===== src/rtl/relm_fp_pkg.sv =====
// relm_fp_pkg: shared definitions for the ReLM floating-point pack back end.
//   state_t      - pack FSM states
//   EXP_MAX/QNAN - IEEE-754 single special encodings
//   B_*          - field positions inside the sign/exponent/flag word
//   HIDDEN_BIT   - mantissa bit carrying weight 1.0
package relm_fp_pkg;

  typedef enum logic [1:0] {
    IDLE  = 2'd0,
    NORM  = 2'd1,
    ROUND = 2'd2,
    DONE  = 2'd3
  } state_t;

  localparam logic [7:0]  EXP_MAX = 8'hFF;
  localparam logic [31:0] QNAN    = 32'h7FC0_0000;

  localparam int unsigned B_SIGN   = 31;
  localparam int unsigned B_EXP_HI = 30;
  localparam int unsigned B_EXP_LO = 23;
  localparam int unsigned B_INF    = 22;
  localparam int unsigned B_ZERO   = 21;

  localparam int unsigned HIDDEN_BIT = 30;

  function automatic logic [31:0] signed_zero(input logic sign);
    return {sign, 31'd0};
  endfunction

  function automatic logic [31:0] signed_inf(input logic sign);
    return {sign, EXP_MAX, 23'd0};
  endfunction

endpackage


===== src/rtl/relm_fp_round.sv =====
// relm_fp_round: combinational round-to-nearest-even packer.
//   sign - result sign
//   m    - normalised mantissa (1.0 at bit 30, carry at bit 31)
//   e    - 10-bit signed biased exponent matching m
//   q    - packed IEEE-754 single
//   ovf  - result saturated to infinity
//   unf  - result flushed to signed zero
module relm_fp_round
  import relm_fp_pkg::*;
(
  input  logic              sign,
  input  logic [31:0]       m,
  input  logic signed [9:0] e,
  output logic [31:0]       q,
  output logic              ovf,
  output logic              unf
);

  logic [22:0]       frac;
  logic              guard;
  logic              sticky;
  logic [23:0]       frac_r;
  logic signed [9:0] e_r;

  always_comb begin
    frac   = '0;
    guard  = 1'b0;
    sticky = 1'b0;
    e_r    = e;
    if (m[31]) begin
      frac   = m[30:8];
      guard  = m[7];
      sticky = |m[6:0];
      e_r    = e + 10'sd1;
    end else begin
      frac   = m[29:7];
      guard  = m[6];
      sticky = |m[5:0];
    end

    // Bit 23 of frac_r is the fraction carry-out; the low 23 bits are then zero.
    frac_r = {1'b0, frac} + {23'd0, guard & (sticky | frac[0])};
    if (frac_r[23]) begin
      e_r = e_r + 10'sd1;
    end

    q   = {sign, e_r[7:0], frac_r[22:0]};
    ovf = 1'b0;
    unf = 1'b0;
    if (e_r >= 10'sd255) begin
      q   = signed_inf(sign);
      ovf = 1'b1;
    end else if (e_r <= 10'sd0) begin
      q   = signed_zero(sign);
      unf = 1'b1;
    end
  end

endmodule


===== src/rtl/relm_fp_pack.sv =====
// relm_fp_pack: normalise / round / pack back end of the ReLM FP path.
//   clk, rst  - clock, synchronous active-high reset
//   in_valid  - a_in/b_in hold an intermediate; in_ready high only in IDLE
//   a_in      - mantissa word (1.0 at bit 30, carry at bit 31)
//   b_in      - {sign, exp[7:0], inf, zero, don't-care}
//   out_valid - q_out/ovf_out/unf_out valid; held until out_ready
//   q_out     - packed IEEE-754 single
//   ovf_out   - overflowed to infinity
//   unf_out   - flushed to zero by underflow
module relm_fp_pack
  import relm_fp_pkg::*;
#(
  parameter int WD        = 32,
  parameter int BIG_SHIFT = 8
) (
  input  logic          clk,
  input  logic          rst,
  input  logic          in_valid,
  output logic          in_ready,
  input  logic [WD-1:0] a_in,
  input  logic [WD-1:0] b_in,
  output logic          out_valid,
  input  logic          out_ready,
  output logic [WD-1:0] q_out,
  output logic          ovf_out,
  output logic          unf_out
);

  localparam logic signed [9:0] BIG_E = 10'(BIG_SHIFT);

  state_t            state, state_n;
  logic              sign_r, sign_n;
  logic [31:0]       m_r, m_n;
  logic signed [9:0] e_r, e_n;
  logic [31:0]       q_r, q_n;
  logic              ovf_r, ovf_n;
  logic              unf_r, unf_n;

  logic [31:0]       rnd_q;
  logic              rnd_ovf;
  logic              rnd_unf;

  logic              b_unused;
  assign b_unused = ^b_in[20:0];

  relm_fp_round u_round (
    .sign (sign_r),
    .m    (m_r),
    .e    (e_r),
    .q    (rnd_q),
    .ovf  (rnd_ovf),
    .unf  (rnd_unf)
  );

  always_comb begin
    state_n = state;
    sign_n  = sign_r;
    m_n     = m_r;
    e_n     = e_r;
    q_n     = q_r;
    ovf_n   = ovf_r;
    unf_n   = unf_r;
    case (state)
      IDLE: begin
        if (in_valid) begin
          sign_n  = b_in[B_SIGN];
          m_n     = a_in;
          e_n     = {2'b00, b_in[B_EXP_HI:B_EXP_LO]};
          ovf_n   = 1'b0;
          unf_n   = 1'b0;
          state_n = DONE;
          if (b_in[B_INF] && b_in[B_ZERO]) begin
            q_n = QNAN;
          end else if (b_in[B_INF]) begin
            q_n = signed_inf(b_in[B_SIGN]);
          end else if (b_in[B_ZERO]) begin
            q_n = signed_zero(b_in[B_SIGN]);
          end else if (a_in == '0) begin
            q_n = '0;
          end else begin
            state_n = NORM;
          end
        end
      end
      NORM: begin
        if (m_r[31:30] != 2'b00) begin
          state_n = ROUND;
        end else if ((m_r[HIDDEN_BIT -: 8] == 8'd0) && (e_r > BIG_E)) begin
          m_n = m_r << BIG_SHIFT;
          e_n = e_r - BIG_E;
        end else if (e_r > 10'sd1) begin
          m_n = m_r << 1;
          e_n = e_r - 10'sd1;
        end else begin
          q_n     = signed_zero(sign_r);
          unf_n   = 1'b1;
          state_n = DONE;
        end
      end
      ROUND: begin
        q_n     = rnd_q;
        ovf_n   = rnd_ovf;
        unf_n   = rnd_unf;
        state_n = DONE;
      end
      DONE: begin
        if (out_ready) begin
          state_n = IDLE;
        end
      end
      default: state_n = IDLE;
    endcase
  end

  always_ff @(posedge clk) begin
    if (rst) begin
      state  <= IDLE;
      sign_r <= 1'b0;
      m_r    <= '0;
      e_r    <= '0;
      q_r    <= '0;
      ovf_r  <= 1'b0;
      unf_r  <= 1'b0;
    end else begin
      state  <= state_n;
      sign_r <= sign_n;
      m_r    <= m_n;
      e_r    <= e_n;
      q_r    <= q_n;
      ovf_r  <= ovf_n;
      unf_r  <= unf_n;
    end
  end

  assign in_ready  = (state == IDLE);
  assign out_valid = (state == DONE);
  assign q_out     = q_r;
  assign ovf_out   = ovf_r;
  assign unf_out   = unf_r;

endmodule


===== config.mk =====
export PLATFORM = ihp-sg13g2
export DESIGN_NAME = relm_fp_pack
export DESIGN_NICKNAME = d
export VERILOG_FILES = /design/src/rtl/relm_fp_pkg.sv /design/src/rtl/relm_fp_round.sv /design/src/rtl/relm_fp_pack.sv
export SDC_FILE = /design/constraint.sdc
export NUM_CORES = 1
export LEC_CHECK = 0
export BUFFER_PORTS_ARGS = -buffer_cell sg13g2_buf_2
export CAP_MARGIN = 20
export CELL_PAD_IN_SITES_DETAIL_PLACEMENT = 1
export CELL_PAD_IN_SITES_GLOBAL_PLACEMENT = 2
export CORE_MARGIN = 22
export CORE_UTILIZATION = 36
export DETAILED_ROUTE_END_ITERATION = 8
export PLACE_DENSITY_LB_ADDON = 0.12
export SKIP_CTS_REPAIR_TIMING = 1
export SLEW_MARGIN = 20
export SYNTH_ARGS = -nofsm -noshare
export SYNTH_HDL_FRONTEND = slang
export SYNTH_SLANG_ARGS = --single-unit
export TNS_END_PERCENT = 50

===== constraint.sdc =====
create_clock -name clk -period 2.2 [get_ports clk]
set_clock_uncertainty 0.15 [all_clocks]
set_input_delay 0.22 -clock clk [delete_from_list [all_inputs] [get_ports clk]]
set_output_delay 0.22 -clock clk [all_outputs]
set_load 0.02 [all_outputs]

==> results_dict.tcl, run 1 <==
set metrics [dict create \
    max_freq_ghz 0.4618 \
    numCtsBuffers 17 \
    drtAntennaViolNets 0 \
    cts_tree "done" \
    fillers 1973 \
    taps 0 \
    gp_congestion 0.5410 \
    ys_types 32 \
    crit_fanout 7 \
    whs_ns 0.01164 \
    grt_max_degree 17 \
    place_area_um2 11630 \
    maxCapViolCount 0 \
    final_cells 945 \
    min_period_ns 2.166 \
    rsz0062_at_grt "true" \
    hp-class "primary input to flop" \
    ys_seq_area_share_pct 38.56 \
    dp_hpwl_um 21050 \
    p_leak_uw 0.8703 \
    status "finished with violations" \
    ir_worst_vdd_v 0.005560 \
    clk_pin_slew_ns 0.03 \
    worstMarginPinSlew_ns 0.3356 \
    crit_family "simple AND/OR/NAND/NOR gates" \
    final_util_pct 46.72 \
    p_seq_share_pct 37.8 \
    fin_area_um2 12650 \
    die_area_um2 44510 \
    crit_path_end_kind "flop" \
    initial_core_util_pct 37.08 \
    syn_area_per_cell_um2 14.12 \
    cp_common_cell "buf_8" \
    drtPass1Iterations 4 \
    placed_cells 915 \
    critPathArrivalTime_ns 2.19 \
    clockRootBuffer "buf_8" \
    cts.sinks 79 \
    switching_share_pct 32.23 \
    drv_fanout 1 \
    slowest_stage "and4_2" \
    power.density_nw_per_um2 523.0 \
    yosysTopAreaCell "dfrbpq_1" \
    synth_seq_cells 79 \
    max_slew_margin_pct 86.62 \
    grtUsageTotal_pct 7.745 \
    synth_area_um2 10040 \
    p_int_uw 4482 \
    drc 0 \
    startpoint_type "flop" \
    fp.dieW_um 211.0 \
    combPwrFrac_pct 38.4 \
    row_count 43 \
    htreeDepth 4 \
    core_area_um2 27070 \
    antenna_found_initial 0 \
    yosysWarnings 1 \
    final_common_cell "nand2_1" \
    cp.buffers_inverters 5 \
    pin_count 104 \
    grt_pass1_vias 5913 \
    setup_violations 0 \
    slew_violations 0 \
    clkPwrFrac_pct 23.8 \
    die_h_um 211.0 \
    crit_path_cell_trace "buf_1 > mux2_1 > and4_2 > nand4_1 > buf_4 > buf_8 > mux2_1 > a21o_1 > nand4_1 > o21ai_1 > buf_8 > buf_8 > o21ai_1" \
    drt_wl_total_um 25710 \
    clock_latency_ns 0.30 \
    failed_checks "max-fanout violations" \
    slowest_delay_ns 0.24 \
    power_uw 6615 \
    final_nets 1014 \
    area_growth_pct 26.01 \
    final_hold_viol_count 0 \
    layout_common_cells "nand2_1, buf_1, buf_2" \
    worstPathRequired_ns 2.22 \
    postSynthCellCount 711 \
    yosys-top-cells-area "dfrbpq_1, nand2_1, a21oi_1" \
    diodes 0 \
    post-route-period-util_pct 98.44 \
    viasPerCell 6.030 \
    grt_overflow_total 0 \
    grt_pass1_wl_um 39820 \
    port_buffers 82 \
    switching_power_uw 2132 \
    routedWlPerCell_um 27.20 \
    layout-drive-gt1-share_pct 13.76 \
    synth_largest_type_area_fraction_pct 38.56 \
    clockBufferDepth 2 \
    crit_type "flop to flop" \
    via_count 5698 \
    dr.first_iter.drc_count 309 \
]
==> stage by stage <==
step | TNS, ns | setup slack (ns)
after floorplan | 0 | 0.1903
after global placement | -0.5968 | -0.03583
after detailed placement | -1.804 | -0.1130
after CTS | -2.612 | -0.1482
after global routing | -2.912 | -0.1240
final | 0 | 0.03442
==> cell usage after synthesis <==
| cell | count |
|---|---|
| xnor2_1 | 16 |
| nor2_1 | 34 |
| nand3b_1 | 1 |
| a22oi_1 | 32 |
| dfrbpq_1 | 79 |
| buf_2 | 8 |
| nor3_1 | 15 |
| nand3_1 | 24 |
| xor2_1 | 11 |
| nand2b_2 | 1 |
| or4_1 | 1 |
| nand2_2 | 1 |
| o21ai_1 | 62 |
| a21o_1 | 11 |
| nor2b_1 | 13 |
| tiehi | 1 |
| nand4_1 | 10 |
| or3_1 | 3 |
| and2_1 | 10 |
| mux2_1 | 32 |
| buf_4 | 5 |
| nand2_1 | 110 |
| and3_1 | 6 |
| inv_1 | 22 |
| a21oi_1 | 72 |
| and4_1 | 6 |
| buf_16 | 3 |
| or2_1 | 12 |
| buf_1 | 62 |
| a221oi_1 | 16 |
| nand2b_1 | 15 |
| nor4_1 | 17 |
==> routing by layer <==
layer   wire [µm]  track usage (%)  vias to the layer above
Metal5          0                0                        -
Metal4        588         0.009950                        0
Metal3      11290            12.15                      103
Metal2      13830            19.65                     2656
Metal1          -                -                     2939
==> worst min-delay path, cell delays in order <==
cell     delay (ns)
buf_2          0.06
a22oi_1        0.08
a21oi_1        0.06
==> registers in the layout (all words and copies together), names as in the netlist <==
signal   count
sign_r       1
ovf_out      1
e_r         10
unf_out      1
q_out       32
m_r         32
state        2
==> final cells by class <==
type	count	area, µm²	area share (%)
clock buffers	17	749.3	5.925
clock inverters	1	5.443	0.04304
inverters	22	119.8	0.9468
multi-input cells	531	5343	42.25
flip-flops and latches	79	3872	30.61
tie cells	79	573.4	4.533
repair buffers	216	1985	15.69
==> cells by family (layout without fill, tap and decap cells) <==
| group | after synthesis | count (layout) | share of synthesized area [%] |
|---|---|---|---|
| AND/OR/NAND/NOR | 279 | 279 | 23.92 |
| AO/OA/AOI/OAI | 193 | 193 | 19.28 |
| flip-flops | 79 | 79 | 38.56 |
| XOR/XNOR | 27 | 27 | 3.905 |
| multiplexers | 32 | 32 | 5.785 |
| other | 1 | 79 | 0.07232 |
| buffers and inverters | 100 | 256 | 8.479 |
==> power groups by stage <==
stage          clock network [µW]  registers [µW]  logic, µW
2_1_floorplan                   0            2470       1740
3_3_place_gp                    0            2510       2440
3_5_place_dp                    0            2520       2490
4_1_cts                      1610            2500       2500
5_1_grt                      1660            2530       2800
6_report                     1580            2500       2540
==> final timing paths <==
kind             start        end  slack, ns  depth (start not counted)
max reg2reg    m_r[31]  q_out[17]       0.03                         13
min            a_in[8]     m_r[8]       0.01                          3
min reg2reg  q_out[10]  q_out[10]       0.13                          2
max            m_r[31]  q_out[17]       0.03                         13
No activity file was read; power rests on OpenSTA's default activity.
==> run 2: changes to the inputs <==
--- a/config.mk
+++ b/config.mk
@@ -12,6 +12,7 @@
 export CORE_MARGIN = 22
 export CORE_UTILIZATION = 36
 export DETAILED_ROUTE_END_ITERATION = 8
+export HOLD_SLACK_MARGIN = 0.06
 export PLACE_DENSITY_LB_ADDON = 0.12
 export SKIP_CTS_REPAIR_TIMING = 1
 export SLEW_MARGIN = 20
==> run 2 against run 1 <==
Against the previous run: the flow still finishes with violations (max-fanout violations); highest routed layer is now Metal5; power grew 0.35%; maximum frequency shrank 0.16%; non-clock buffer count grew 26; cell count grew 2.8%; global-route usage is the same; sequential power is essentially flat; die area is the same; critical endpoint unchanged; via count grew 1.9%; routed wire length grew 1.3%; sequential share of layout area shrank 0.99 points; cell area grew 3.4%; combinational power is essentially flat.
==> results_dict.tcl, run 2 (synthesis gave the netlist of run 1 again) <==
set metrics [dict create \
    fin_area_um2 13070 \
    final_nets 1040 \
    whs_ns 0.05539 \
    ir_worst_vdd_v 0.005622 \
    gp_congestion 0.5410 \
    grt_pass1_vias 5913 \
    numCtsBuffers 17 \
    crit_path_end_kind "flop" \
    initial_core_util_pct 37.08 \
    post-route-period-util_pct 98.60 \
    clockBufferDepth 2 \
    pin_count 104 \
    clock_latency_ns 0.30 \
    slew_violations 0 \
    crit_fanout 7 \
    power.density_nw_per_um2 507.8 \
    antenna_found_initial 0 \
    power_uw 6639 \
    drt_wl_total_um 26040 \
    routedWlPerCell_um 26.81 \
    max_freq_ghz 0.4610 \
    failed_checks "max-fanout violations" \
    layout-drive-gt1-share_pct 13.39 \
    max_slew_margin_pct 86.21 \
    dr.first_iter.drc_count 355 \
    viasPerCell 5.981 \
    drc 0 \
    port_buffers 82 \
    place_area_um2 11630 \
    layout_common_cells "nand2_1, buf_1, buf_2" \
    row_count 43 \
    p_seq_share_pct 37.6 \
    diodes 0 \
    cts.sinks 79 \
    grt_max_degree 17 \
    clockRootBuffer "buf_8" \
    final_util_pct 48.29 \
    min_period_ns 2.169 \
    clkPwrFrac_pct 23.8 \
    crit_type "flop to flop" \
    p_int_uw 4507 \
    grt_pass1_wl_um 39820 \
    die_area_um2 44510 \
    grt_overflow_total 0 \
    area_growth_pct 30.24 \
    place_ws_ns -0.1130 \
    core_area_um2 27070 \
    status "finished with violations" \
    final_common_cell "nand2_1" \
    critPathArrivalTime_ns 2.19 \
    die_h_um 211.0 \
    switching_power_uw 2131 \
    hp-class "primary input to flop" \
    final_hold_viol_count 0 \
    drtAntennaViolNets 0 \
    grtUsageTotal_pct 7.745 \
    htreeDepth 4 \
    dp_hpwl_um 21050 \
    taps 0 \
    drv_fanout 1 \
    cts_tree "done" \
    via_count 5808 \
    p_leak_uw 0.8507 \
    clk_pin_slew_ns 0.03 \
    startpoint_type "flop" \
    setup_ws_ns 0.03088 \
    drtPass1Iterations 4 \
    maxCapViolCount 0 \
    worstPathRequired_ns 2.22 \
    fp.dieW_um 211.0 \
    switching_share_pct 32.09 \
    worstMarginPinSlew_ns 0.3458 \
    setup_violations 0 \
    combPwrFrac_pct 38.6 \
    regToRegSetupSlack_ns 0.03 \
    rsz0062_at_grt "true" \
]
-- run 2: cell types whose count changed in the layout (fill, tap and decap cells not counted) --
cell and delta:
dlygate4sd3_1 +26
-- run 2: area by class of cell --
| cell class | count | area, µm² |
|---|---|---|
| sequential | 79 | 3872 |
| clock buffer | 17 | 749.3 |
| timing repair buffer | 242 | 2410 |
| tie | 79 | 573.4 |
| multi-input combinational | 531 | 5343 |
| clock inverter | 1 | 5.443 |
| inverter | 22 | 119.8 |
| fill | 1952 | 14000 |
-- run 2: final timing paths --
path | to | from | depth (start not counted)
max reg2reg | q_out[17] | m_r[31] | 13
max | q_out[17] | m_r[31] | 13
min reg2reg | q_out[11] | q_out[11] | 2
min | e_r[2] | b_in[25] | 5
-- run 2: critical path: stages, from the launching register on --
cell and delay [ns]:
dfrbpq_2 0.22, buf_1 0.09, mux2_1 0.15, and4_2 0.24, nand4_1 0.17, buf_4 0.14, buf_8 0.08, mux2_1 0.13
a21o_1 0.08, nand4_1 0.14, o21ai_1 0.18, buf_8 0.14, buf_8 0.08, o21ai_1 0.06
-- run 2: power by group through the flow --
stage | clock network, µW | logic (µW) | registers, µW
after floorplan | 0 | 1740 | 2470
after global placement | 0 | 2440 | 2510
after detailed placement | 0 | 2490 | 2520
after CTS | 1610 | 2500 | 2500
after global routing | 1660 | 2830 | 2530
final | 1580 | 2560 | 2500
-- run 2: layer usage --
layer	track usage [%]	routed length (µm)	up-vias
Metal1	-	-	2994
Metal2	19.65	14090	2714
Metal3	12.15	11360	98
Metal4	0.009950	579	2
Metal5	0	3	-
-- run 2: through the flow --
stage	instances	TNS (ns)
CTS	933	-2.612
global route	971	-2.912
finish	971	0
detailed placement	915	-1.804
global placement	915	-0.5968
floorplan	789	0
==> run 3: changes to the inputs <==
--- a/config.mk
+++ b/config.mk
@@ -10,7 +10,7 @@
 export CELL_PAD_IN_SITES_DETAIL_PLACEMENT = 1
 export CELL_PAD_IN_SITES_GLOBAL_PLACEMENT = 2
 export CORE_MARGIN = 22
-export CORE_UTILIZATION = 36
+export CORE_UTILIZATION = 39
 export DETAILED_ROUTE_END_ITERATION = 8
 export HOLD_SLACK_MARGIN = 0.06
 export PLACE_DENSITY_LB_ADDON = 0.12
==> constraint.sdc (replaced) <==
create_clock -name clk -period 2.6 [get_ports clk]
set_clock_uncertainty 0.15 [all_clocks]
set_input_delay 0.26 -clock clk [delete_from_list [all_inputs] [get_ports clk]]
set_output_delay 0.26 -clock clk [all_outputs]
set_load 0.02 [all_outputs]
==> run 3 against run 2 <==
Against the previous run: the flow still finishes with violations (max-fanout violations); utilization rose by 0.14 points; global-route usage rose by 0.43 points; register-to-register slack improved by 0.17 ns; power fell by 17%; maximum frequency fell by 9.4%; non-clock buffer count fell by 63; routed wire length fell by 1.6%; combinational power fell by 21%; cell count fell by 6.5%; count of clock-buffer cells in the layout did not move; via count fell by 5.1%; die area fell by 6.1%.
==> results_dict.tcl, run 3 (synthesis gave the netlist of run 1 again) <==
set metrics [dict create \
    status "finished with violations" \
    failed_checks "max-fanout violations" \
    final_util_pct 48.42 \
    setup_tns_ns 0 \
    worstPathRequired_ns 2.63 \
    area_growth_pct 22.79 \
    grt_pass1_vias 5796 \
    wl_metal4_um 598 \
    worstMarginPinSlew_ns 0.3941 \
    initial_core_util_pct 39.44 \
    fin_area_um2 12330 \
    regToRegSetupSlack_ns 0.20 \
    row_count 42 \
    final_hold_viol_count 0 \
    layout-drive-gt1-share_pct 12.22 \
    power_uw 5516 \
    max_slew_margin_pct 84.28 \
    pin_count 104 \
    viasPerCell 6.068 \
    die_area_um2 41790 \
    clk_pin_slew_ns 0.03 \
    cts.sinks 79 \
    place_area_um2 11230 \
    clockBufferDepth 2 \
    rsz0062_at_grt "false" \
    grtUsageTotal_pct 8.171 \
    core_area_um2 25450 \
    clockRootBuffer "buf_8" \
    maxCapViolCount 0 \
    crit_path_end_kind "flop" \
    whs_ns 0.05900 \
    via_count 5510 \
    drtAntennaViolNets 0 \
    layout_common_cells "nand2_1, buf_2, dfrbpq_1, tiehi, a21oi_1" \
    ir_worst_vdd_v 0.004404 \
    taps 0 \
    drt-metal2-wl_um 13930 \
    setup_violations 0 \
    grt_pass1_wl_um 39280 \
    crit_fanout 7 \
    drc 0 \
    cts_tree "done" \
    die_h_um 204.4 \
    final_common_cell "nand2_1" \
    critPathArrivalTime_ns 2.42 \
    post-route-period-util_pct 92.12 \
    diodes 0 \
    slowest_stage "dfrbpq_1" \
    fp.dieW_um 204.4 \
    grt_max_degree 17 \
    min_period_ns 2.395 \
    clock_latency_ns 0.31 \
    regArea_um2 3870 \
    dr.first_iter.drc_count 305 \
    hp-class "primary input to flop" \
    crit_type "flop to flop" \
    dp_hpwl_um 20490 \
    antenna_found_initial 0 \
    p_leak_uw 0.7998 \
    htreeDepth 4 \
    numCtsBuffers 17 \
    slew_violations 0 \
    max_freq_ghz 0.4175 \
    routed-wl-metal3_um 11080 \
    multi_input_area_um2 5309 \
    startpoint_type "flop" \
    power.density_nw_per_um2 447.5 \
    port_buffers 82 \
    drv_fanout 1 \
    crit_path_cell_trace "buf_1 > nand3_1 > xnor2_1 > nand3_1 > nor4_1 > mux2_1 > nor4_1 > o21ai_1 > buf_4 > buf_1 > o21ai_1" \
    slowest_delay_ns 0.29 \
    gp_congestion 0.5499 \
    fillers 1813 \
    grt_overflow_total 0 \
    drtPass1Iterations 4 \
    drt_wl_total_um 25610 \
    final_nets 977 \
    routedWlPerCell_um 28.21 \
]
## run 3: cell types whose count changed in the layout (fill, tap and decap cells not counted), sizes merged
cell,change
buf,-52
dlygate4sd3,-11
## run 3: through the flow
step / std cells / worst slack (ns)
final: 908 / 0.2048
after floorplan: 789 / 0.5903
after global routing: 908 / 0.002919
after detailed placement: 869 / 0.1363
after CTS: 887 / 0.1407
after global placement: 869 / 0.2058
## run 3: area by class of cell
cell class | instances | area share (%)
multi-input cells | 531 | 43.07
flip-flops and latches | 79 | 31.40
clock buffers | 17 | 6.080
inverters | 22 | 0.9716
repair buffers | 179 | 13.78
tie cells | 79 | 4.652
clock inverters | 1 | 0.04416
## run 3: per-layer routing
metal	global-route usage, %	part of all wire (%)
Metal2	20.86	54
Metal4	0.06382	2.3
Metal5	0	0
Metal3	12.67	43
## run 3: report_power, final
part	internal (µW)	switching, µW
Clock	922	414
Combinational	830	1180
Sequential	1980	188
## run 3: path summary, 6_finish.rpt
check,start,to,cells past startpoint
worst max register to register,m_r[31],q_out[16],11
worst min-delay path,b_in[27],e_r[4],3
worst max-delay path,m_r[31],q_out[16],11
worst min register to register,q_out[12],q_out[12],2
## run 3: worst max-delay path: cells and delay by family (launching register included)
family                 cells  cell delay [ns]
AND/OR/NAND/NOR            4             0.87
buffers and inverters      3             0.41
AO/OA/AOI/OAI              2             0.19
flip-flops                 1             0.29
XOR/XNOR                   1             0.14
multiplexers               1             0.24
